This design was run with modified .lib files in place of the original ASAP7 PDK's. Gate delays, capacitances and power were changed (see the excerpt below), so these are not the results of the original ASAP7. The PDK's .lef, .gds and wire RC files are unchanged.

## src/rtl/led_sequence_player_if.sv

```systemverilog
// dmem-side bus of the LED sequence player: processor writes plus the status read path.
interface led_sequence_player_if;
   logic        wEn;
   logic [11:0] addr;
   logic [31:0] dataIn;
   logic        stat_sel;
   logic [31:0] status;

   modport master (output wEn, addr, dataIn, input stat_sel, status);
   modport slave  (input wEn, addr, dataIn, output stat_sel, status);
endinterface

```

## src/rtl/led_sequence_player.sv

```systemverilog
// Memory-mapped LED pattern player: colours queue in a FIFO and are replayed with fixed
// on/gap timing once the processor issues start.
module led_sequence_player #(
   parameter int DEPTH      = 32,
   parameter int ON_CYCLES  = 25000000,
   parameter int GAP_CYCLES = 12500000,
   parameter int PUSH_ADDR  = 8,
   parameter int CTRL_ADDR  = 9,
   parameter int STAT_ADDR  = 10
) (
   input  logic                        clock,
   input  logic                        reset,
   led_sequence_player_if.slave        bus,
   output logic                        busy,
   output logic                        red_led,
   output logic                        blue_led,
   output logic                        green_led,
   output logic                        yellow_led
);
   localparam int PW = $clog2(DEPTH);
   localparam int CW = $clog2(DEPTH + 1);
   localparam logic [1:0]  ST_IDLE  = 2'd0;
   localparam logic [1:0]  ST_ON    = 2'd1;
   localparam logic [1:0]  ST_GAP   = 2'd2;
   localparam logic [31:0] ON_LOAD  = 32'(ON_CYCLES - 1);
   localparam logic [31:0] GAP_LOAD = 32'(GAP_CYCLES - 1);

   logic [1:0]    state_q, state_d;
   logic [31:0]   timer_q, timer_d;
   logic [1:0]    colour_q, colour_d;
   logic [PW-1:0] wr_ptr_q, wr_ptr_d;
   logic [PW-1:0] rd_ptr_q, rd_ptr_d;
   logic [CW-1:0] count_q, count_d;
   logic          done_q, done_d;
   logic          overflow_q, overflow_d;
   logic [3:0]    leds_q, leds_d;
   logic          busy_q, busy_d;
   logic [1:0]    mem_q [DEPTH];
   logic [1:0]    mem_d [DEPTH];

   logic          push_s, ctrl_s, clear_s, start_s, full_s, do_push_s, pop_s;
   logic [1:0]    head_s;
   logic [7:0]    count8_s;
   logic          unused_s;

   function automatic logic [PW-1:0] ptr_next(input logic [PW-1:0] p);
      if (p == PW'(DEPTH - 1)) begin
         ptr_next = {PW{1'b0}};
      end else begin
         ptr_next = p + PW'(1);
      end
   endfunction

   // Address decode and status word
   always_comb begin
      push_s    = bus.wEn && (bus.addr == 12'(PUSH_ADDR));
      ctrl_s    = bus.wEn && (bus.addr == 12'(CTRL_ADDR));
      clear_s   = ctrl_s && bus.dataIn[1];
      start_s   = ctrl_s && bus.dataIn[0] && !clear_s;
      full_s    = (count_q == CW'(DEPTH));
      do_push_s = push_s && !full_s && !clear_s;
      head_s    = mem_q[rd_ptr_q];
      count8_s  = 8'(count_q);
      unused_s  = ^bus.dataIn[31:2];
   end

   assign bus.stat_sel = (bus.addr == 12'(STAT_ADDR));
   assign bus.status   = {16'h0000, count8_s, 5'b00000, overflow_q, done_q, busy_q};

   // Playback sequencer; clear overrides everything, including a pending pop
   always_comb begin
      state_d  = state_q;
      timer_d  = timer_q;
      colour_d = colour_q;
      done_d   = done_q;
      pop_s    = 1'b0;
      case (state_q)
         ST_IDLE: begin
            if (start_s) begin
               if (count_q != {CW{1'b0}}) begin
                  done_d   = 1'b0;
                  colour_d = head_s;
                  timer_d  = ON_LOAD;
                  state_d  = ST_ON;
               end else begin
                  done_d = 1'b1;
               end
            end else begin
               state_d = ST_IDLE;
            end
         end
         ST_ON: begin
            if (timer_q == 32'd0) begin
               pop_s   = 1'b1;
               timer_d = GAP_LOAD;
               state_d = ST_GAP;
            end else begin
               timer_d = timer_q - 32'd1;
            end
         end
         ST_GAP: begin
            if (timer_q == 32'd0) begin
               if (count_q != {CW{1'b0}}) begin
                  colour_d = head_s;
                  timer_d  = ON_LOAD;
                  state_d  = ST_ON;
               end else begin
                  state_d = ST_IDLE;
                  done_d  = 1'b1;
               end
            end else begin
               timer_d = timer_q - 32'd1;
            end
         end
         default: begin
            state_d = ST_IDLE;
            timer_d = 32'd0;
         end
      endcase
      if (clear_s) begin
         state_d = ST_IDLE;
         timer_d = 32'd0;
         done_d  = 1'b0;
         pop_s   = 1'b0;
      end else begin
         pop_s = pop_s;
      end
      leds_d = (state_d == ST_ON) ? (4'b0001 << colour_d) : 4'b0000;
      busy_d = (state_d != ST_IDLE);
   end

   // FIFO pointers, occupancy and sticky overflow
   always_comb begin
      mem_d      = mem_q;
      wr_ptr_d   = wr_ptr_q;
      rd_ptr_d   = rd_ptr_q;
      count_d    = count_q;
      overflow_d = overflow_q;
      if (clear_s) begin
         wr_ptr_d   = {PW{1'b0}};
         rd_ptr_d   = {PW{1'b0}};
         count_d    = {CW{1'b0}};
         overflow_d = 1'b0;
      end else begin
         if (push_s && full_s) begin
            overflow_d = 1'b1;
         end else begin
            overflow_d = overflow_q;
         end
         if (do_push_s) begin
            mem_d[wr_ptr_q] = bus.dataIn[1:0];
            wr_ptr_d        = ptr_next(wr_ptr_q);
         end else begin
            wr_ptr_d = wr_ptr_q;
         end
         if (pop_s) begin
            rd_ptr_d = ptr_next(rd_ptr_q);
         end else begin
            rd_ptr_d = rd_ptr_q;
         end
         case ({do_push_s, pop_s})
            2'b10:   count_d = count_q + CW'(1);
            2'b01:   count_d = count_q - CW'(1);
            default: count_d = count_q;
         endcase
      end
   end

   // State registers
   always_ff @(posedge clock or negedge reset) begin
      if (!reset) begin
         state_q    <= ST_IDLE;
         timer_q    <= 32'd0;
         colour_q   <= 2'b00;
         wr_ptr_q   <= {PW{1'b0}};
         rd_ptr_q   <= {PW{1'b0}};
         count_q    <= {CW{1'b0}};
         done_q     <= 1'b0;
         overflow_q <= 1'b0;
         leds_q     <= 4'b0000;
         busy_q     <= 1'b0;
         for (int i = 0; i < DEPTH; i++) begin
            mem_q[i] <= 2'b00;
         end
      end else begin
         state_q    <= state_d;
         timer_q    <= timer_d;
         colour_q   <= colour_d;
         wr_ptr_q   <= wr_ptr_d;
         rd_ptr_q   <= rd_ptr_d;
         count_q    <= count_d;
         done_q     <= done_d;
         overflow_q <= overflow_d;
         leds_q     <= leds_d;
         busy_q     <= busy_d;
         mem_q      <= mem_d;
      end
   end

   assign busy       = busy_q;
   assign red_led    = leds_q[0];
   assign blue_led   = leds_q[1];
   assign green_led  = leds_q[2];
   assign yellow_led = leds_q[3];
endmodule
```

## src/flat_wrapper.sv

```systemverilog
// flat-port wrapper written by rule: the top's interface ports become plain ports
module led_sequence_player_flat 
#(
   parameter int DEPTH      = 32,
   parameter int ON_CYCLES  = 25000000,
   parameter int GAP_CYCLES = 12500000,
   parameter int PUSH_ADDR  = 8,
   parameter int CTRL_ADDR  = 9,
   parameter int STAT_ADDR  = 10
)
  (clock, reset, busy, red_led, blue_led, green_led, yellow_led, bus_wEn, bus_addr, bus_dataIn, bus_stat_sel, bus_status);
  led_sequence_player_if bus_i ();
  input  logic clock;
  input  logic reset;
  output logic busy;
  output logic red_led;
  output logic blue_led;
  output logic green_led;
  output logic yellow_led;
  input wire logic [$bits(bus_i.wEn)-1:0] bus_wEn;
  input wire logic [$bits(bus_i.addr)-1:0] bus_addr;
  input wire logic [$bits(bus_i.dataIn)-1:0] bus_dataIn;
  output wire logic [$bits(bus_i.stat_sel)-1:0] bus_stat_sel;
  output wire logic [$bits(bus_i.status)-1:0] bus_status;
  assign bus_i.wEn = bus_wEn;
  assign bus_i.addr = bus_addr;
  assign bus_i.dataIn = bus_dataIn;
  assign bus_stat_sel = bus_i.stat_sel;
  assign bus_status = bus_i.status;
  led_sequence_player #(.DEPTH(DEPTH), .ON_CYCLES(ON_CYCLES), .GAP_CYCLES(GAP_CYCLES), .PUSH_ADDR(PUSH_ADDR), .CTRL_ADDR(CTRL_ADDR), .STAT_ADDR(STAT_ADDR)) u_core (.clock(clock), .reset(reset), .bus(bus_i), .busy(busy), .red_led(red_led), .blue_led(blue_led), .green_led(green_led), .yellow_led(yellow_led));
endmodule
```

## config.mk

```make
export PLATFORM = asap7
export DESIGN_NAME = led_sequence_player_flat
export DESIGN_NICKNAME = d
export VERILOG_FILES = /design/src/rtl/led_sequence_player_if.sv /design/src/rtl/led_sequence_player.sv /design/src/flat_wrapper.sv
export SDC_FILE = /design/constraint.sdc
export NUM_CORES = 1
export LEC_CHECK = 0
export BUFFER_PORTS_ARGS = -buffer_cell BUFx2_ASAP7_75t_R
export CORE_MARGIN = 0.75
export CORE_UTILIZATION = 25
export CORNER = TC
export DETAILED_ROUTE_END_ITERATION = 16
export PLACE_DENSITY = 0.38
export SLEW_MARGIN = 20
export SYNTH_ARGS = -nofsm -noshare
export SYNTH_HDL_FRONTEND = slang
export SYNTH_SLANG_ARGS = --single-unit
export TC_NLDM_LIB_FILES = /design/modified/asap7sc7p5t_AO_RVT_TT_nldm_211120.lib /design/modified/asap7sc7p5t_INVBUF_RVT_TT_nldm_220122.lib /design/modified/asap7sc7p5t_OA_RVT_TT_nldm_211120.lib /design/modified/asap7sc7p5t_SIMPLE_RVT_TT_nldm_211120.lib /design/modified/asap7sc7p5t_SEQ_RVT_TT_nldm_220123.lib
export TNS_END_PERCENT = 10
```

## constraint.sdc

```tcl
# times in ps, capacitances in fF
create_clock -name clock -period 700 [get_ports clock]
set_input_delay 70 -clock clock [delete_from_list [all_inputs] [get_ports clock]]
set_output_delay 70 -clock clock [all_outputs]
set_load 0.5 [all_outputs]
```

## asap7_excerpts/config.mk

```make
# Excerpt of asap7/config.mk
# The design's config.mk overrides what is set with ?=.
export DONT_USE_CELLS          = *x1p*_ASAP7* *xp*_ASAP7*
export DONT_USE_CELLS          += SDF* ICG*
export MIN_ROUTING_LAYER       ?= M2
export MIN_CLK_ROUTING_LAYER   ?= M4
export MAX_ROUTING_LAYER       ?= M7
```

## asap7_excerpts/tech.lef

```lef
# Excerpt of asap7/lef/asap7_tech_1x_201209.lef
LAYER M2
  TYPE ROUTING ;
  DIRECTION HORIZONTAL ;
  WIDTH 0.018 ;
  PITCH 0.045 0.036 ;
END M2
LAYER M3
  TYPE ROUTING ;
  DIRECTION VERTICAL ;
  PITCH 0.036 ;
  WIDTH 0.018 ;
END M3
LAYER M4
  TYPE ROUTING ;
  DIRECTION HORIZONTAL ;
  PITCH 0.048 ;
  WIDTH 0.024 ;
END M4
LAYER M5
  TYPE ROUTING ;
  DIRECTION VERTICAL ;
  PITCH 0.048 ;
  WIDTH 0.024 ;
END M5
LAYER M6
  TYPE ROUTING ;
  DIRECTION HORIZONTAL ;
  PITCH 0.064 ;
  WIDTH 0.032 ;
END M6
LAYER M7
  TYPE ROUTING ;
  DIRECTION VERTICAL ;
  PITCH 0.064 ;
  WIDTH 0.032 ;
  TYPE ROUTING ;
  DIRECTION VERTICAL ;
END M7
# Excerpt of asap7/lef/asap7sc7p5t_28_R_1x_220121a.lef
SITE asap7sc7p5t
  CLASS CORE ;
  SIZE 0.054 BY 0.270 ;
END asap7sc7p5t
```

## asap7_excerpts/setRC.tcl

```tcl
# Excerpt of asap7/setRC.tcl
# Resistance in kohm and capacitance in fF, per um of wire. Final timing uses extracted values instead.
set_layer_rc -layer M2 -resistance 4.62311E-02 -capacitance 1.84542E-01
set_layer_rc -layer M3 -resistance 3.63251E-02 -capacitance 1.53955E-01
set_layer_rc -layer M4 -resistance 2.03083E-02 -capacitance 1.89434E-01
set_layer_rc -layer M5 -resistance 1.93005E-02 -capacitance 1.71593E-01
set_layer_rc -layer M6 -resistance 1.18619E-02 -capacitance 1.76146E-01
set_layer_rc -layer M7 -resistance 1.25311E-02 -capacitance 1.47030E-01
set_wire_rc -signal -resistance 3.23151E-02 -capacitance 1.73323E-01
set_wire_rc -clock -resistance 5.13971E-02 -capacitance 1.44549E-01
```

## asap7_excerpts/modified/cells.lib

```liberty
/* modified .lib (not the original values) */
/* An excerpt, not the whole library; the values are the modified ones that the flow read. Cells:
   for some kinds of gate, the type with the most instances after synthesis (run 1). Some cells of
   the worst setup path after synthesis (run 1) are included. Delay tables are given for some arcs
   of that path, cut to the rows and columns near its slews and loads. Of an arc's conditions, only
   those that set its delay on the path are kept. The other tables are samples, cut to their first
   index points. Units and nominal conditions, the same in each file, are given once. Other cells,
   attributes and tables are omitted. */
/* /design/modified/asap7sc7p5t_AO_RVT_TT_nldm_211120.lib (modified) */
library (asap7sc7p5t_AO_RVT_TT_nldm_211120) {
  delay_model : table_lookup;
  capacitive_load_unit (1,ff);
  leakage_power_unit : "1pW";
  time_unit : "1ps";
  voltage_unit : "1V";
  input_threshold_pct_fall : 50;
  input_threshold_pct_rise : 50;
  nom_voltage : 0.7;
  output_threshold_pct_fall : 50;
  output_threshold_pct_rise : 50;
  slew_lower_threshold_pct_fall : 10;
  slew_lower_threshold_pct_rise : 10;
  slew_upper_threshold_pct_fall : 90;
  slew_upper_threshold_pct_rise : 90;
  lu_table_template (delay_template_7x7_x1) {
    variable_1 : input_net_transition;
    variable_2 : total_output_net_capacitance;
  }
  cell (AO21x1_ASAP7_75t_R) {
    area : 0.08748;
    leakage_power () {
      value : 152.88;
    }
    pin (Y) {
      direction : output;
      function : "(A1 * A2) + (B)";
      timing () {
        related_pin : "B";
        timing_sense : positive_unate;
        timing_type : combinational;
        when : "(!A1 * A2)";
        cell_rise (delay_template_7x7_x1) {
          index_1 ("10, 20, 40");
          index_2 ("0.72, 1.44, 2.88");
          values ( \
            "8.99847, 10.7911, 14.1854", \
            "10.7201, 12.5182, 15.9194", \
            "13.1252, 14.9518, 18.3896" \
          );
        }
      }
    }
    pin (A1) {
      direction : input;
      capacitance : 0.689471;
    }
    pin (A2) {
      direction : input;
      capacitance : 0.706825;
    }
    pin (B) {
      direction : input;
      capacitance : 0.707714;
    }
  }
}
/* /design/modified/asap7sc7p5t_INVBUF_RVT_TT_nldm_220122.lib (modified) */
library (asap7sc7p5t_INVBUF_RVT_TT_nldm_211120) {
  lu_table_template (delay_template_7x7_x1) {
    variable_1 : input_net_transition;
    variable_2 : total_output_net_capacitance;
  }
  cell (BUFx2_ASAP7_75t_R) {
    area : 0.0729;
    leakage_power () {
      value : 171.897;
    }
    pin (Y) {
      direction : output;
      function : "A";
      timing () {
        related_pin : "A";
        timing_sense : positive_unate;
        timing_type : combinational;
        cell_fall (delay_template_7x7_x1) {
          index_1 ("20, 40");
          index_2 ("5.76, 11.52");
          values ( \
            "19.5295, 25.4957", \
            "23.6105, 29.5383" \
          );
        }
      }
    }
    pin (A) {
      direction : input;
      capacitance : 0.59305;
    }
  }
  cell (INVx1_ASAP7_75t_R) {
    area : 0.04374;
    leakage_power () {
      value : 40.927;
    }
    pin (Y) {
      direction : output;
      function : "!A";
      timing () {
        related_pin : "A";
        timing_sense : negative_unate;
        timing_type : combinational;
        cell_rise (delay_template_7x7_x1) {
          index_1 ("5, 10, 20");
          index_2 ("0.72, 1.44, 2.88");
          values ( \
            "6.28551, 8.95554, 14.1737", \
            "7.91642, 10.5705, 15.7547", \
            "10.5498, 13.8944, 19.2598" \
          );
        }
      }
    }
    pin (A) {
      direction : input;
      capacitance : 0.712917;
    }
  }
}
/* /design/modified/asap7sc7p5t_OA_RVT_TT_nldm_211120.lib (modified) */
library (asap7sc7p5t_OA_RVT_TT_nldm_211120) {
  lu_table_template (delay_template_7x7_x1) {
    variable_1 : input_net_transition;
    variable_2 : total_output_net_capacitance;
  }
  power_lut_template (power_template_7x7_x1) {
    variable_1 : input_transition_time;
    variable_2 : total_output_net_capacitance;
  }
  cell (OA21x2_ASAP7_75t_R) {
    area : 0.10206;
    leakage_power () {
      value : 128.032;
    }
    pin (Y) {
      direction : output;
      function : "(A1 * B) + (A2 * B)";
      timing () {
        related_pin : "A1";
        timing_sense : positive_unate;
        timing_type : combinational;
        cell_rise (delay_template_7x7_x1) {
          index_1 ("5, 10");
          index_2 ("1.44, 2.88, 5.76");
          values ( \
            "20.1935, 23.7242, 29.8523", \
            "21.6495, 25.1778, 31.2983" \
          );
        }
      }
      internal_power () {
        related_pin : "B";
        when : "(!A1 * A2)";
        rise_power (power_template_7x7_x1) {
          index_1 ("5, 10");
          index_2 ("1.44, 2.88");
          values ( \
            "0.226554, 0.237502", \
            "0.221724, 0.232342" \
          );
        }
      }
    }
    pin (A1) {
      direction : input;
      capacitance : 0.493669;
    }
    pin (A2) {
      direction : input;
      capacitance : 0.520553;
    }
    pin (B) {
      direction : input;
      capacitance : 0.509662;
    }
  }
}
/* /design/modified/asap7sc7p5t_SIMPLE_RVT_TT_nldm_211120.lib (modified) */
library (asap7sc7p5t_SIMPLE_RVT_TT_nldm_211120) {
  lu_table_template (delay_template_7x7_x1) {
    variable_1 : input_net_transition;
    variable_2 : total_output_net_capacitance;
  }
  power_lut_template (power_template_7x7_x1) {
    variable_1 : input_transition_time;
    variable_2 : total_output_net_capacitance;
  }
  cell (AND2x2_ASAP7_75t_R) {
    area : 0.08748;
    leakage_power () {
      value : 173.752;
    }
    pin (Y) {
      direction : output;
      function : "(A * B)";
    }
    pin (A) {
      direction : input;
      capacitance : 0.565491;
    }
    pin (B) {
      direction : input;
      capacitance : 0.615797;
    }
  }
  cell (AND3x1_ASAP7_75t_R) {
    area : 0.08748;
    pin (Y) {
      direction : output;
      function : "(A * B * C)";
      timing () {
        related_pin : "B";
        timing_sense : positive_unate;
        timing_type : combinational;
        cell_fall (delay_template_7x7_x1) {
          index_1 ("10, 20");
          index_2 ("1.44, 2.88");
          values ( \
            "16.5598, 20.8123", \
            "19.5215, 23.7801" \
          );
        }
      }
      timing () {
        related_pin : "C";
        timing_sense : positive_unate;
        timing_type : combinational;
        cell_rise (delay_template_7x7_x1) {
          index_1 ("20, 40, 80");
          index_2 ("0.72, 1.44");
          values ( \
            "22.6511, 25.8984", \
            "25.1758, 28.5028", \
            "29.0425, 32.4393" \
          );
        }
      }
    }
    pin (A) {
      direction : input;
      capacitance : 0.690013;
    }
    pin (B) {
      direction : input;
      capacitance : 0.647028;
    }
    pin (C) {
      direction : input;
      capacitance : 0.646179;
    }
  }
  cell (AND5x1_ASAP7_75t_R) {
    area : 0.11664;
    pin (Y) {
      direction : output;
      function : "(A * B * C * D * E)";
      timing () {
        related_pin : "E";
        timing_sense : positive_unate;
        timing_type : combinational;
        cell_rise (delay_template_7x7_x1) {
          index_1 ("10, 20");
          index_2 ("5.76, 11.52, 23.04");
          values ( \
            "53.6067, 74.0889, 113.824", \
            "54.9913, 75.4667, 115.194" \
          );
        }
      }
    }
    pin (A) {
      direction : input;
      capacitance : 0.603081;
    }
    pin (B) {
      direction : input;
      capacitance : 0.547165;
    }
    pin (C) {
      direction : input;
      capacitance : 0.546079;
    }
    pin (D) {
      direction : input;
      capacitance : 0.547762;
    }
    pin (E) {
      direction : input;
      capacitance : 0.590878;
    }
  }
  cell (FAx1_ASAP7_75t_R) {
    area : 0.20412;
    leakage_power () {
      value : 195.214;
    }
    pin (CON) {
      direction : output;
      function : "(!A * !B) + (!A * !CI) + (!B * !CI)";
      timing () {
        related_pin : "CI";
        timing_sense : negative_unate;
        timing_type : combinational;
        when : "(!A * B)";
        cell_rise (delay_template_7x7_x1) {
          index_1 ("10, 20");
          index_2 ("2.88, 5.76, 11.52");
          values ( \
            "26.8618, 43.3035, 75.7836", \
            "29.0863, 45.499, 77.9666" \
          );
        }
      }
    }
    pin (SN) {
      direction : output;
      function : "(A * B * !CI) + (A * !B * CI) + (!A * B * CI) + (!A * !B * !CI)";
    }
    pin (A) {
      direction : input;
      capacitance : 1.99139;
    }
    pin (B) {
      direction : input;
      capacitance : 2.17641;
    }
    pin (CI) {
      direction : input;
      capacitance : 1.62896;
    }
  }
  cell (NAND2x1_ASAP7_75t_R) {
    area : 0.08748;
    leakage_power () {
      value : 83.0243;
    }
    pin (Y) {
      direction : output;
      function : "(!A) + (!B)";
      timing () {
        related_pin : "A";
        timing_sense : negative_unate;
        timing_type : combinational;
        cell_rise (delay_template_7x7_x1) {
          index_1 ("5, 10");
          index_2 ("0.72, 1.44, 2.88");
          values ( \
            "6.33003, 8.13819, 11.6649", \
            "7.37642, 9.24394, 12.7589" \
          );
        }
      }
      internal_power () {
        related_pin : "B";
        rise_power (power_template_7x7_x1) {
          index_1 ("5, 10, 20");
          index_2 ("0.72, 1.44");
          values ( \
            "0.191956, 0.199592", \
            "0.184404, 0.190387", \
            "0.176934, 0.181486" \
          );
        }
      }
    }
    pin (A) {
      direction : input;
      capacitance : 0.970379;
    }
    pin (B) {
      direction : input;
      capacitance : 0.970524;
    }
  }
  cell (NOR2x1_ASAP7_75t_R) {
    area : 0.08748;
    leakage_power () {
      value : 100.117;
    }
    pin (Y) {
      direction : output;
      function : "(!A * !B)";
      timing () {
        related_pin : "A";
        timing_sense : negative_unate;
        timing_type : combinational;
        cell_rise (delay_template_7x7_x1) {
          index_1 ("5, 10, 20");
          index_2 ("0.72, 1.44");
          values ( \
            "7.69181, 10.017", \
            "8.93795, 11.2815", \
            "10.9165, 13.5242" \
          );
        }
      }
    }
    pin (A) {
      direction : input;
      capacitance : 1.04141;
    }
    pin (B) {
      direction : input;
      capacitance : 1.05787;
    }
  }
  cell (OR3x1_ASAP7_75t_R) {
    area : 0.08748;
    leakage_power () {
      value : 74.0899;
    }
    pin (Y) {
      direction : output;
      function : "(A) + (B) + (C)";
    }
    pin (A) {
      direction : input;
      capacitance : 0.733471;
    }
    pin (B) {
      direction : input;
      capacitance : 0.685797;
    }
    pin (C) {
      direction : input;
      capacitance : 0.686152;
    }
  }
  cell (OR4x1_ASAP7_75t_R) {
    area : 0.10206;
    pin (Y) {
      direction : output;
      function : "(A) + (B) + (C) + (D)";
      timing () {
        related_pin : "C";
        timing_sense : positive_unate;
        timing_type : combinational;
        cell_fall (delay_template_7x7_x1) {
          index_1 ("10, 20");
          index_2 ("2.88, 5.76, 11.52");
          values ( \
            "34.3437, 42.2887, 56.4709", \
            "35.7973, 43.7499, 57.937" \
          );
        }
      }
    }
    pin (A) {
      direction : input;
      capacitance : 0.739257;
    }
    pin (B) {
      direction : input;
      capacitance : 0.6843;
    }
    pin (C) {
      direction : input;
      capacitance : 0.679243;
    }
    pin (D) {
      direction : input;
      capacitance : 0.703368;
    }
  }
  cell (TIEHIx1_ASAP7_75t_R) {
    area : 0.04374;
    leakage_power () {
      value : 0.754076;
    }
    pin (H) {
      direction : output;
      function : "1";
    }
  }
  cell (XNOR2x2_ASAP7_75t_R) {
    area : 0.16038;
    leakage_power () {
      value : 158.48;
    }
    pin (Y) {
      direction : output;
      function : "(A * B) + (!A * !B)";
      timing () {
        related_pin : "A";
        timing_sense : positive_unate;
        timing_type : combinational;
        when : "B";
        cell_rise (delay_template_7x7_x1) {
          index_1 ("5, 10");
          index_2 ("1.44, 2.88, 5.76");
          values ( \
            "21.0035, 24.5481, 30.6354", \
            "22.1109, 25.655, 31.7435" \
          );
        }
      }
    }
    pin (A) {
      direction : input;
      capacitance : 1.10883;
    }
    pin (B) {
      direction : input;
      capacitance : 1.072;
    }
  }
}
/* /design/modified/asap7sc7p5t_SEQ_RVT_TT_nldm_220123.lib (modified) */
library (asap7sc7p5t_SEQ_RVT_TT_nldm_220123) {
  lu_table_template (delay_template_7x7) {
    variable_1 : input_net_transition;
    variable_2 : total_output_net_capacitance;
  }
  power_lut_template (passive_power_template_7x1) {
    variable_1 : input_transition_time;
  }
  cell (DFFASRHQNx1_ASAP7_75t_R) {
    area : 0.37908;
    leakage_power () {
      value : 360.694;
    }
    pin (QN) {
      direction : output;
      function : "IQN";
      timing () {
        related_pin : "CLK";
        timing_sense : non_unate;
        timing_type : rising_edge;
        cell_rise (delay_template_7x7) {
          index_1 ("5, 10, 20");
          index_2 ("0.72, 1.44");
          values ( \
            "33.3359, 36.7072", \
            "34.457, 37.8271", \
            "36.638, 40.0194" \
          );
        }
      }
    }
    pin (CLK) {
      direction : input;
      capacitance : 0.532334;
      internal_power () {
        when : "(!D * !RESETN * !SETN * !QN)";
        rise_power (passive_power_template_7x1) {
          index_1 ("5, 10, 20");
          values ( \
            "0.301726, 0.298442, 0.292928" \
          );
        }
      }
    }
    pin (D) {
      direction : input;
      capacitance : 0.645931;
    }
    pin (RESETN) {
      direction : input;
      capacitance : 0.850758;
    }
    pin (SETN) {
      direction : input;
      capacitance : 1.24137;
    }
    ff (IQN,IQNN) {
      clear : "!SETN";
      clocked_on : "CLK";
      next_state : "!D";
      preset : "!RESETN";
    }
  }
}
```

(results with the modified .lib)
Yosys cells after proc, flatten, opt, wreduce, memory -nomap -nowiden:

Index checks and enable logic that the tools add are counted.

* bits of input ports: 47
* register bits: 123
* logic and storage cells: 133

* reduce and logical (&&, ||, !) cells: 22
* equality and inequality tests: 14
* add/subtract/negate cells: 5
* bitwise logic cells: 3
* magnitude comparators: 3
* shift-type cells: 1
* muxes and demuxes: 43

Operators with widths (count)
* 32-bit two-way mux: 5
* 32-bit one-hot mux with 3 select lines: 1
* 64-bit bitwise mux: 1
* 12-bit by 4-bit == test with 1-bit output, second input constant: 3
* 32-bit logical NOT: 1
* 32-bit by 1-bit subtractor with 32-bit output, second input constant: 1
* 5-bit two-way mux: 6
* 2-bit two-way mux: 11
* 6-bit greater-or-equal comparator, second input constant: 2
* 5-bit inverter with 6-bit output: 2
* 6-bit one-hot mux with 2 select lines: 1
* 1-bit two-way mux: 11
* 5-bit by 1-bit adder with 5-bit output, second input constant: 2
* 2-bit binary-select mux with 5-bit select: 1
* 2-bit demux with 5-bit select: 1
* 5-bit == test, second input constant: 2
* 1-bit logical AND: 9
* 2-bit nonzero test: 4
* 6-bit by 1-bit adder with 6-bit output, second input constant: 1
* 2-bit by 1-bit == test with 1-bit output, second input constant: 3
* 6-bit == test, second input constant: 1
* 6-bit by 1-bit less-than comparator with 1-bit output, second input constant: 1
* 6-bit two-way mux: 1
* 3-bit by 1-bit != test with 1-bit output, second input constant: 2
* other kinds (15): 18

Logic depth before layout (Yosys ltp):

Gate-level depths: netlist (run 1).

* depth after elaboration: 10
* depth in mapped cells: 12

Least setup slack after synthesis (run 1):

No wires, ideal clock.

* kind: input-to-reg
* start: input port bus_addr[5]
* end: register u_core.count_q[4]
* arrival time: 356.5 ps
* slack: 331.6 ps
* buffers on the path: 1
* required time: 688.1 ps
* cell stages on the path: 11
* cells stage by stage: OR4x1 OR4x1 OR3x1 BUFx2 AND3x1 FAx1 AND3x1 AND5x1 AO21x1 AND4x1 AO21x1

* word-level cells in the longest chain between the ends: 8
* elaborated cells between the ends (all ways): 14
* those cells by class: 4 x eq/ne; 3 x mux; 7 x reduce/logical

Ends and longest elaborated chain
* start, declared: RTL line flat_wrapper.sv:21 `input wire logic [$bits(bus_i.addr)-1:0] bus_addr;`
* 12-bit by 4-bit == test with 1-bit output: RTL line led_sequence_player.sv:57 `ctrl_s = bus.wEn && (bus.addr == 12'(CTRL_ADDR));`
* 1-bit logical AND: RTL line led_sequence_player.sv:57
* 1-bit logical AND: RTL line led_sequence_player.sv:58 `clear_s = ctrl_s && bus.dataIn[1];`
* 1-bit logical NOT: RTL line led_sequence_player.sv:61 `do_push_s = push_s && !full_s && !clear_s;`
* 1-bit logical AND: RTL line led_sequence_player.sv:61
* 2-bit by 1-bit == test with 1-bit output or 2-bit == test (tied branches): RTL line led_sequence_player.sv:161 `case ({do_push_s, pop_s})`
* 6-bit one-hot mux with 2 select lines: RTL line led_sequence_player.sv:161
* 6-bit two-way mux: RTL line led_sequence_player.sv:139 `if (clear_s) begin`
* end signal, assigned: RTL line led_sequence_player.sv:177 `count_q <= {CW{1'b0}};`
* end signal, assigned: RTL line led_sequence_player.sv:191 `count_q <= count_d;`
* end, declared: RTL line led_sequence_player.sv:33 `logic [CW-1:0] count_q, count_d;`

Several ways; a longest one is shown, not always the timed one.
A chain may end at the register's enable or synchronous reset.

Worst setup path in the final report (run 1):

Ends and elaborated chain as after synthesis.

The excerpt's cells in the synthesized netlist (run 1):

Instances and area
* DFFASRHQNx1: count 123, total area 46.627 um^2
* NAND2x1: count 123, total area 10.760 um^2
* INVx1: count 86, total area 3.762 um^2
* AO21x1: count 82, total area 7.173 um^2
* OA21x2: count 74, total area 7.552 um^2
* BUFx2: count 70, total area 5.103 um^2
* AND2x2: count 54, total area 4.724 um^2
* AND3x1: count 54, total area 4.724 um^2
* OR3x1: count 23, total area 2.012 um^2
* AND5x1: count 15, total area 1.750 um^2
* NOR2x1: count 12, total area 1.050 um^2
* OR4x1: count 11, total area 1.123 um^2
* XNOR2x2: count 6, total area 0.962 um^2
* FAx1: count 1, total area 0.204 um^2
* TIEHIx1: count 1, total area 0.044 um^2
* other types (29): count 158, total area 20.091 um^2
* total: count 893, total area 117.661 um^2

Slew, load and delay along the worst setup path after synthesis (run 1):

No wires, ideal clock.

* kind: input-to-reg
* arrival at the input port: 70.0 ps

Arc by arc
* OR4x1: timing arc D->Y, edges fall->fall, input transition 0.0 ps, fanout 3, load 2.65 fF, cell delay 32.6 ps
* OR4x1: timing arc C->Y, edges fall->fall, input transition 19.6 ps, fanout 5, load 4.19 fF, cell delay 39.4 ps
* OR3x1: timing arc C->Y, edges fall->fall, input transition 26.7 ps, fanout 9, load 4.00 fF, cell delay 33.1 ps
* BUFx2: timing arc A->Y, edges fall->fall, input transition 24.0 ps, fanout 10, load 6.36 fF, cell delay 21.0 ps
* AND3x1: timing arc B->Y, edges fall->fall, input transition 15.7 ps, fanout 1, load 1.63 fF, cell delay 18.8 ps
* FAx1: timing arc CI->CON, edges fall->rise, input transition 12.3 ps, fanout 5, load 3.49 fF, cell delay 30.8 ps
* AND3x1: timing arc C->Y, edges rise->rise, input transition 57.9 ps, fanout 1, load 0.59 fF, cell delay 26.3 ps
* AND5x1: timing arc E->Y, edges rise->rise, input transition 10.9 ps, fanout 1, load 0.70 fF, cell delay 35.7 ps
* AO21x1: timing arc B->Y, edges rise->rise, input transition 14.5 ps, fanout 2, load 2.01 fF, cell delay 12.9 ps
* AND4x1: timing arc C->Y, edges rise->rise, input transition 12.6 ps, fanout 1, load 0.70 fF, cell delay 26.5 ps
* AO21x1: timing arc B->Y, edges rise->rise, input transition 12.9 ps, fanout 1, load 0.65 fF, cell delay 9.3 ps

* arrival time: 356.5 ps
* required time: 688.1 ps
* slack: 331.6 ps

(results with the modified .lib)
==> results.py, run 1 <==
metrics = {
    "power_and_ir_drop": {
        "switchingPower_mw": 0.1426,
        "pwr-share-clk": 0.567,
        "power_density_nw_per_um2": 3717,
        "p_seq_frac": 0.354,
        "ir_worst_vdd_v": 0.002082,
        "sw_frac_of_total": 0.2903,
        "internal_power_mw": 0.3484,
        "p_leak_nw": 123.3,
        "combPwrFrac": 0.079,
    },
    "placed_design": {
        "place_congestion": 0.5513,
        "portBuffers": 31,
        "dpl.hpwl_um": 2151,
        "pre_cts_ws_ps": 261.1,
        "place_area_um2": 125.3,
    },
    "worst_hold_path": {
        "hp-class": "in -> async",
    },
    "setup_path": {
        "reg2reg_setup_slack_ps": 315,
        "reg2reg_depth": 11,
        "path_cells": "BUFx2, OR4x1, OR4x1, OR3x1, AND3x1, FAx1, AND3x1, AND5x1, AO21x1, AND4x1, AO21x1",
        "path_class": "in -> reg",
        "rr_endpoint": "u_core.count_q[4]",
        "crit_family": "simple AND/OR/NAND/NOR gates",
        "end_kind": "flop",
        "slowest_delay_ps": 79,
        "crit_buf_inv": 1,
        "required_ps": 733,
        "slowest_stage": "OR3x1",
        "arrival_ps": 432,
        "rr_startpoint": "u_core.timer_q[0]",
        "cp_max_fo": 27,
        "start_kind": "input pin",
    },
    "grt": {
        "overflow": 0,
        "grt.total_usage": 0.07381,
        "first_global_vias": 7750,
        "grt_start_max_net_pins": 75,
        "grt_first_pass_wirelength_um": 4718,
    },
    "sta": {
        "relSlewSlack": 0.4461,
        "timing_hold_violations_final": 0,
        "tns_ps": 0,
        "fmax_ghz": 2.507,
        "final.setup_skew_ps": 6.156,
        "setup_ws_ps": 301.1,
        "tightest_slew_ps": 177.2,
        "rsz0062_at_grt": "no",
        "fin_crit_sh": 0.5699,
        "setup_viol_count_final": 0,
        "drv_slew": 0,
        "final.min_clock_period_ps": 398.9,
    },
    "floorplanning": {
        "rows": 80,
        "die_w_um": 23.19,
        "start_util": 0.2516,
        "die_h_um": 23.19,
        "ios": 85,
        "core_um2": 467.7,
        "die_area_um2": 538.0,
    },
    "finish": {
        "stdcell_area_um2": 132.1,
        "areaGrowthSynthToFinish_pct": 12.29,
        "nFillCells": 2215,
        "nets": 1064,
        "layout-drive-gt1-share": 0.2456,
        "antennaDiodeCount": 0,
    },
    "detailed_routing": {
        "routed_wl_um": 3254,
        "firstDrtPassIters": 4,
        "route.detailed.drc": 0,
        "wl_per_cell_um": 2.744,
        "via_count": 8875,
        "drt-initial-drc-count": 163,
        "ant_nets": 0,
        "routed_via_density": 7.483,
    },
    "clock_network": {
        "cts_tree": "done",
        "clk_pin_slew_ps": 7,
        "clock-sinks": 123,
        "cts_max_path_buffers": 2,
        "cts_resized": 0,
        "hold_buffers": 0,
        "postCtsSetupRepairBufs": 0,
        "htree_num_levels": 4,
        "clkLatencyLatePin_ps": 51,
        "cts_buffers": 17,
        "root_buffer": "BUFx8",
    },
    "yosys": {
        "syn_inst": 893,
        "synth_area_um2": 117.7,
        "synth_warnings": 1,
        "synth.avg_cell_area_um2": 0.1318,
        "post_synth_num_cell_types": 44,
        "yosysSeqAreaShare": 0.3963,
        "synth.ff_latch_count": 123,
    },
    "flow_run": {
        "maxCapViolations": 0,
    },
    "run_status": {
        "status": "complete, no violations",
    },
}
==> synth_stat cells, drive strengths merged <==
master | n | area share
AND5 | 20 | 0.027
FA | 1 | 0.0017
AND3 | 58 | 0.045
AND2 | 56 | 0.043
TIELO | 1 | 0.00037
AO32 | 15 | 0.015
AOI211 | 1 | 0.0015
BUF | 75 | 0.050
AOI21 | 9 | 0.0089
OAI22 | 2 | 0.0025
OR4 | 11 | 0.0095
AO22 | 12 | 0.013
OA31 | 1 | 0.0019
AO21 | 83 | 0.062
DFFASRHQN | 123 | 0.40
OA211 | 27 | 0.027
OR3 | 23 | 0.017
NOR2 | 12 | 0.0089
OA21 | 74 | 0.064
TIEHI | 1 | 0.00037
AO33 | 2 | 0.0025
OR5 | 6 | 0.0059
OR2 | 9 | 0.0074
XNOR2 | 7 | 0.0097
AO221 | 8 | 0.0099
AND4 | 28 | 0.025
AOI22 | 2 | 0.0025
OAI21 | 11 | 0.011
NOR3 | 3 | 0.0041
NAND2 | 123 | 0.091
NAND3 | 3 | 0.0041
INV | 86 | 0.032
==> cell families after synthesis <==
family / after synthesis / share of synthesized area
compound gates: 247 / 0.2217
xor+xnor: 7 / 0.009665
fa+ha+maj: 1 / 0.001735
buf+inv: 161 / 0.08154
flops: 123 / 0.3963
other cells: 2 / 0.0007435
simple gates: 352 / 0.2884
==> power by group through the flow <==
stage          Combinational, mW  Sequential [mW]  Clock, mW
2_1_floorplan             0.0309            0.175          0
3_3_place_gp              0.0379            0.176          0
5_1_grt                   0.0410            0.174      0.293
6_report                  0.0387            0.174      0.279
3_5_place_dp              0.0379            0.176          0
4_1_cts                   0.0380            0.174      0.285
==> layout make-up <==
cell class	instances	area (um2)	share of cell area
multi-input combinational	607	61.35	0.4644
sequential	123	46.63	0.3529
tie	146	6.386	0.04833
clock buffer	22	5.847	0.04425
tap	160	4.666	0.03531
inverter	86	3.762	0.02847
timing repair buffer	35	2.974	0.02251
clock inverter	7	0.5103	0.003862
==> layer usage <==
metal  global-route usage  vias up  wire, um
M1                      -     3208         -
M2                 0.1900     5303      1579
M3                 0.1330      328      1464
M4                0.02437       36       162
M5                0.01610        0        47
M6                      0        0         0
M7                      0        -         0
==> sequential cells by signal, indices dropped and copies added, names as in the netlist <==
| signal | cells |
|---|---|
| u_core.done_q | 1 |
| u_core.timer_q | 32 |
| u_core.state_q | 2 |
| u_core.count_q | 6 |
| u_core.rd_ptr_q | 5 |
| u_core.mem_q | 64 |
| u_core.colour_q | 2 |
| u_core.overflow_q | 1 |
| u_core.leds_q | 4 |
| u_core.wr_ptr_q | 5 |
| u_core.busy | 1 |
==> through the flow <==
step | cells | utilization | hold WS, ps | total power, mW
finish | 1186 | 0.2825 | 32.52 | 0.4911
global route | 1186 | 0.2825 | 32.73 | 0.5074
CTS | 1185 | 0.2815 | 41.36 | 0.4964
global placement | 1156 | 0.2680 | 41.73 | 0.2139
floorplan | 1037 | - | 38.64 | 0.2059
detailed placement | 1156 | 0.2680 | 41.30 | 0.2138
==> worst max path at each step <==
stage / start / endpoint / slack (ps) / depth (start not counted)
final: bus_addr[5] / u_core.count_q[4] / 301 / 11
after floorplan: bus_addr[5] / u_core.count_q[4] / 332 / 11
after global routing: bus_addr[9] / u_core.count_q[4] / 297 / 11
after detailed placement: bus_addr[5] / u_core.count_q[4] / 261 / 11
after CTS: bus_addr[5] / u_core.count_q[4] / 307 / 11
after global placement: bus_addr[5] / u_core.count_q[4] / 262 / 11
==> worst reg2reg max path: stages, from the launching register on <==
cell and delay, ps:
DFFASRHQNx1 49, AND4x2 49, AND2x4 34, AND3x4 36
AND5x1 51, AND3x1 34, FAx1 29, INVx1 16
AND3x1 22, AO21x1 15, AND4x1 28, AO21x1 10
==> placed cells by master (no fill, tap or decap), drive strengths merged, types with 23 or more instances in the layout <==
cell,netlist,layout
OA211,27,27
AND2,56,56
BUF,75,57
TIELO,1,23
TIEHI,1,123
DFFASRHQN,123,123
OR3,23,23
AND4,28,28
OA21,74,74
AND3,58,58
AO21,83,83
INV,86,93
NAND2,123,123
Power figures use the tool's default switching activity.
==> run 2: changes to the inputs <==
--- a/config.mk
+++ b/config.mk
@@ -10,7 +10,7 @@
 export CORE_UTILIZATION = 25
 export CORNER = TC
 export DETAILED_ROUTE_END_ITERATION = 16
-export PLACE_DENSITY = 0.38
+export PLACE_DENSITY = 0.4
 export SLEW_MARGIN = 20
 export SYNTH_ARGS = -nofsm -noshare
 export SYNTH_HDL_FRONTEND = slang
==> constraint.sdc (replaced) <==
# times in ps, capacitances in fF
create_clock -name clock -period 336 [get_ports clock]
set_input_delay 33.6 -clock clock [delete_from_list [all_inputs] [get_ports clock]]
set_output_delay 33.6 -clock clock [all_outputs]
set_load 0.5 [all_outputs]
(results with the modified .lib)
==> run 2 against run 1 <==
Effect of this change:
- die area stayed put
- critical path depth up 1
- clock skew grew 6.6 ps
- wire length decreased by 0.34%
- non-clock buffer count is 40 higher
- clock power rose by 120%
- critical path type is now reg -> reg
- largest power group unchanged
==> results.py, run 2 (synthesis results as in run 1) <==
metrics = {
    "run_status": {
        "status": "complete, no violations",
    },
    "placed_design": {
        "pre_cts_ws_ps": 19.92,
        "portBuffers": 31,
        "dpl.hpwl_um": 2205,
        "place_area_um2": 129.2,
        "place_congestion": 0.5546,
    },
    "detailed_routing": {
        "firstDrtPassIters": 4,
        "via_count": 9058,
        "routed_wl_um": 3243,
        "ant_nets": 0,
        "routed_via_density": 7.370,
        "drt-initial-drc-count": 218,
        "route.detailed.drc": 0,
        "wl_per_cell_um": 2.639,
    },
    "sta": {
        "final.setup_skew_ps": 12.76,
        "setup_ws_ps": 17.98,
        "fmax_ghz": 3.144,
        "setup_viol_count_final": 0,
        "rsz0062_at_grt": "no",
        "tightest_slew_ps": 112.1,
        "drv_slew": 0,
        "fin_crit_sh": 0.9465,
        "relSlewSlack": 0.6496,
        "timing_hold_violations_final": 0,
        "final.min_clock_period_ps": 318.0,
        "tns_ps": 0,
    },
    "grt": {
        "grt_first_pass_wirelength_um": 4777,
        "grt_start_max_net_pins": 124,
        "overflow": 0,
        "first_global_vias": 7802,
        "grt.total_usage": 0.07439,
    },
    "flow_run": {
        "maxCapViolations": 0,
    },
    "clock_network": {
        "root_buffer": "BUFx8",
        "cts_tree": "done",
        "clock-sinks": 123,
        "cts_max_path_buffers": 2,
        "clkLatencyLatePin_ps": 56,
        "postCtsSetupRepairBufs": 0,
        "clk_pin_slew_ps": 10,
        "cts_resized": 0,
        "hold_buffers": 0,
        "cts_buffers": 17,
        "htree_num_levels": 4,
    },
    "worst_hold_path": {
        "hp-class": "in -> async",
    },
    "floorplanning": {
        "core_um2": 467.7,
        "die_area_um2": 538.0,
        "rows": 80,
        "die_h_um": 23.19,
        "die_w_um": 23.19,
        "start_util": 0.2516,
        "ios": 85,
    },
    "finish": {
        "nets": 1104,
        "antennaDiodeCount": 0,
        "layout-drive-gt1-share": 0.2778,
        "top_regs": "u_core.mem_q (64), u_core.timer_q (32), u_core.count_q (6)",
        "final_cell_mix": "NAND2x1, DFFASRHQNx1, TIEHIx1",
        "regMostFlops": "u_core.mem_q",
        "areaGrowthSynthToFinish_pct": 16.03,
        "stdcell_area_um2": 136.5,
        "largest_register_ffs": 64,
        "utilization": 0.2919,
    },
    "setup_path": {
        "arrival_ps": 356,
        "start_kind": "flop",
        "end_kind": "flop",
        "rr_startpoint": "u_core.timer_q[5]",
        "required_ps": 374,
        "path_class": "reg -> reg",
        "cp_max_fo": 4,
        "worstSetupStartpoint": "u_core.timer_q[5]",
    },
    "power_and_ir_drop": {
        "power_density_nw_per_um2": 7778,
        "p_leak_nw": 133.6,
        "ir_worst_vdd_v": 0.003920,
    },
}
[run 2: cell types whose count changed in the layout (fill, tap and decap cells not counted), moves of 2 or more]
cell	delta
INVx6	+2
BUFx4f	-2
BUFx3	+38
INVx4	+3
[run 2: final timing paths]
kind / endpoint / slack, ps / cells past startpoint
hold / removal: u_core.timer_q[17] / 8 / 3
setup reg to reg: u_core.count_q[4] / 18 / 12
hold reg to reg: u_core.mem_q[16] / 45 / 2
max in group asynchronous: u_core.wr_ptr_q[0] / 248 / 4
min in group clock: u_core.mem_q[6] / 39 / 3
setup / recovery: u_core.count_q[4] / 18 / 12
[run 2: report_power, final]
part	leakage [nW]	switching [mW]	internal [mW]	total, mW
combinational	95.0	0.0600	0.0324	0.0925
clock	12.0	0.261	0.350	0.612
sequential	26.7	0.00424	0.354	0.358
total	134	0.325	0.736	1.06
[run 2: metal layers]
metal  track usage  wire, um
M2          0.1920      1516
M3          0.1352      1499
M4         0.02133       170
M5         0.01767        57
M6               0         0
M7               0         0
[run 2: layout make-up]
cell class	count	area, um2
Clock buffer	19	5.540
Clock inverter	13	1.327
Fill cell	2225	331.2
Inverter	86	3.762
Multi-Input combinational cell	607	61.64
Sequential cell	123	46.63
Tap cell	160	4.666
Tie cell	146	6.386
Timing Repair Buffer	75	6.576
[run 2: per-stage QoR]
step	hold slack [ps]	instances	power (mW)
after floorplan	19.84	1037	0.4290
after global placement	45.20	1195	0.4537
after detailed placement	44.96	1195	0.4536
after CTS	6.510	1227	1.073
after global routing	8.936	1229	1.096
final	8.322	1229	1.062
[run 2: critical path, cell delays in order, from the launching register on]
cell	delay, ps
DFFASRHQNx1	42
AND4x1	40
AND2x4	23
AND3x4	23
AND5x2	33
AND3x4	27
FAx1	15
BUFx3	17
INVx1	8
AND3x1	21
AO21x1	15
AND4x1	26
AO21x1	10
==> run 3: changes to the inputs <==
--- a/config.mk
+++ b/config.mk
@@ -7,10 +7,11 @@
 export LEC_CHECK = 0
 export BUFFER_PORTS_ARGS = -buffer_cell BUFx2_ASAP7_75t_R
 export CORE_MARGIN = 0.75
-export CORE_UTILIZATION = 25
+export CORE_UTILIZATION = 30
 export CORNER = TC
 export DETAILED_ROUTE_END_ITERATION = 16
-export PLACE_DENSITY = 0.4
+export PLACE_DENSITY = 0.46
+export SETUP_SLACK_MARGIN = 2.0
 export SLEW_MARGIN = 20
 export SYNTH_ARGS = -nofsm -noshare
 export SYNTH_HDL_FRONTEND = slang
(results with the modified .lib)
==> run 3 against run 2 <==
Effect of this change:
- sequential power barely moved
- via count fell by 0.17%
- flip-flop and latch count did not move
- cell count fell by 1.1%
- hold slack got worse by 4.5 ps
- largest power group unchanged
==> results.py, run 3 (synthesis results as in run 1) <==
metrics = {
    "run_status": {
        "status": "complete, no violations",
    },
    "placed_design": {
        "place_congestion": 0.5644,
        "portBuffers": 31,
        "dpl.hpwl_um": 2067,
    },
    "finish": {
        "largest_register_ffs": 64,
        "multi_input_area_um2": 61.64,
        "areaGrowthSynthToFinish_pct": 13.72,
        "top_regs": "u_core.mem_q (64), u_core.timer_q (32), u_core.count_q (6)",
        "regArea_um2": 46.63,
        "final_cell_mix": "NAND2x1, DFFASRHQNx1, TIEHIx1",
        "nFillCells": 1928,
        "regMostFlops": "u_core.mem_q",
        "antennaDiodeCount": 0,
        "nets": 1104,
        "layout-drive-gt1-share": 0.2778,
    },
    "grt": {
        "grt_start_max_net_pins": 81,
        "grt_first_pass_wirelength_um": 4500,
        "overflow": 0,
        "grt.total_usage": 0.08062,
        "first_global_vias": 7815,
    },
    "sta": {
        "fmax_ghz": 3.087,
        "drv_slew": 0,
        "tns_ps": 0,
        "relSlewSlack": 0.4619,
        "final.min_clock_period_ps": 323.9,
        "final.setup_skew_ps": 4.201,
        "tightest_slew_ps": 172.2,
        "rsz0062_at_grt": "no",
        "setup_viol_count_final": 0,
        "timing_hold_violations_final": 0,
        "whs_ps": 3.772,
        "fin_crit_sh": 0.9641,
    },
    "clock_network": {
        "root_buffer": "BUFx4",
        "cts_buffers": 17,
        "clk_pin_slew_ps": 10,
        "clock-sinks": 123,
        "clkLatencyLatePin_ps": 53,
        "postCtsSetupRepairBufs": 0,
        "cts_tree": "done",
        "cts_max_path_buffers": 2,
        "htree_num_levels": 4,
    },
    "floorplanning": {
        "start_util": 0.3020,
        "die_h_um": 21.30,
        "die_area_um2": 453.9,
        "rows": 73,
        "ios": 85,
        "core_um2": 389.5,
        "die_w_um": 21.30,
    },
    "setup_path": {
        "path_cells": "AND4x1, AND2x4, AND3x4, AND5x2, AND3x4, FAx1, BUFx3, INVx1, AND3x1, AO21x1, AND4x1, AO21x1",
        "reg2reg_depth": 12,
        "rr_startpoint": "u_core.timer_q[4]",
        "crit_family": "simple AND/OR/NAND/NOR gates",
        "slowest_delay_ps": 44,
        "start_kind": "flop",
        "path_depth": 12,
        "reg2reg_setup_slack_ps": 12,
        "crit_buf_inv": 2,
        "path_class": "reg -> reg",
        "end_kind": "flop",
        "rr_endpoint": "u_core.count_q[4]",
        "worstSetupStartpoint": "u_core.timer_q[4]",
        "slowest_stage": "DFFASRHQNx1",
        "endpoint": "u_core.count_q[4]",
        "cp_max_fo": 7,
        "required_ps": 376,
        "arrival_ps": 364,
    },
    "worst_hold_path": {
        "hp-class": "in -> async",
    },
    "detailed_routing": {
        "route.detailed.drc": 0,
        "ant_nets": 0,
        "via_count": 9043,
        "firstDrtPassIters": 4,
        "routed_via_density": 7.443,
        "routed_wl_um": 3017,
        "wl_per_cell_um": 2.483,
        "drt-initial-drc-count": 233,
    },
    "flow_run": {
        "maxCapViolations": 0,
    },
    "power_and_ir_drop": {
        "ir_worst_vdd_v": 0.002784,
        "power_density_nw_per_um2": 6745,
        "p_leak_nw": 128.6,
    },
}
==> run 3: cell types whose count changed in the layout (fill, tap and decap cells not counted), moves of 2 or more <==
cell,previous run,this run
BUFx16f,16,0
BUFx10,1,16
BUFx6f,0,2
INVx3,4,2
INVx4,3,5
==> run 3: worst min-delay path by stage <==
stage / start / endpoint / slack (ps) / cells after the start
floorplan: reset / u_core.busy / 20 / 0
detailed placement: u_core.mem_q[52] / u_core.mem_q[52] / 45 / 2
global route: reset / u_core.busy / 4 / 3
finish: reset / u_core.busy / 4 / 3
CTS: reset / u_core.busy / 7 / 3
global placement: u_core.mem_q[12] / u_core.mem_q[12] / 45 / 2
==> run 3: what timing repair did <==
item / CTS / global route
endpoints found under the hold margin: 2 / 0
hold buffers: 1 / 0
gates resized for setup: 0 / 0
==> run 3: cell type report <==
| type | instances | area share |
|---|---|---|
| flip-flops and latches | 123 | 0.3485 |
| multi-input cells | 607 | 0.4607 |
| clock inverters | 13 | 0.01003 |
| inverters | 86 | 0.02811 |
| repair buffers | 75 | 0.04653 |
| tie cells | 146 | 0.04773 |
| clock buffers | 19 | 0.02659 |
| well taps | 146 | 0.03182 |
==> run 3: routing by layer <==
metal,up-vias,global-route usage,wire length [um]
M7,-,0,0
M2,5335,0.2087,1408
M6,0,0,0
M1,3292,-,-
M4,37,0.01791,159
M5,0,0.01976,51
M3,379,0.1497,1398
==> run 3: through the flow <==
stage               cell area [um2]  power (mW)  std cells  utilization  worst slack, ps
global placement              128.8      0.4528       1182       0.3307            18.38
CTS                           133.8      0.9113       1215       0.3435            14.48
detailed placement            128.8      0.4526       1182       0.3307            17.93
global route                  133.8      0.9312       1215       0.3435            5.775
finish                        133.8      0.9025       1215       0.3435            12.07
floorplan                     124.3      0.4290       1037            -            1.446
==> run 3: worst min-delay path: stages <==
cell    delay (ps)
BUFx2            8
BUFx3           10
BUFx6f          20
==> run 3: where the power goes <==
part	switching, mW	internal, mW	leakage, nW	total (mW)
sequential	0.00411	0.353	26.7	0.357
combinational	0.0594	0.0311	94.3	0.0906
clock	0.226	0.229	7.65	0.455
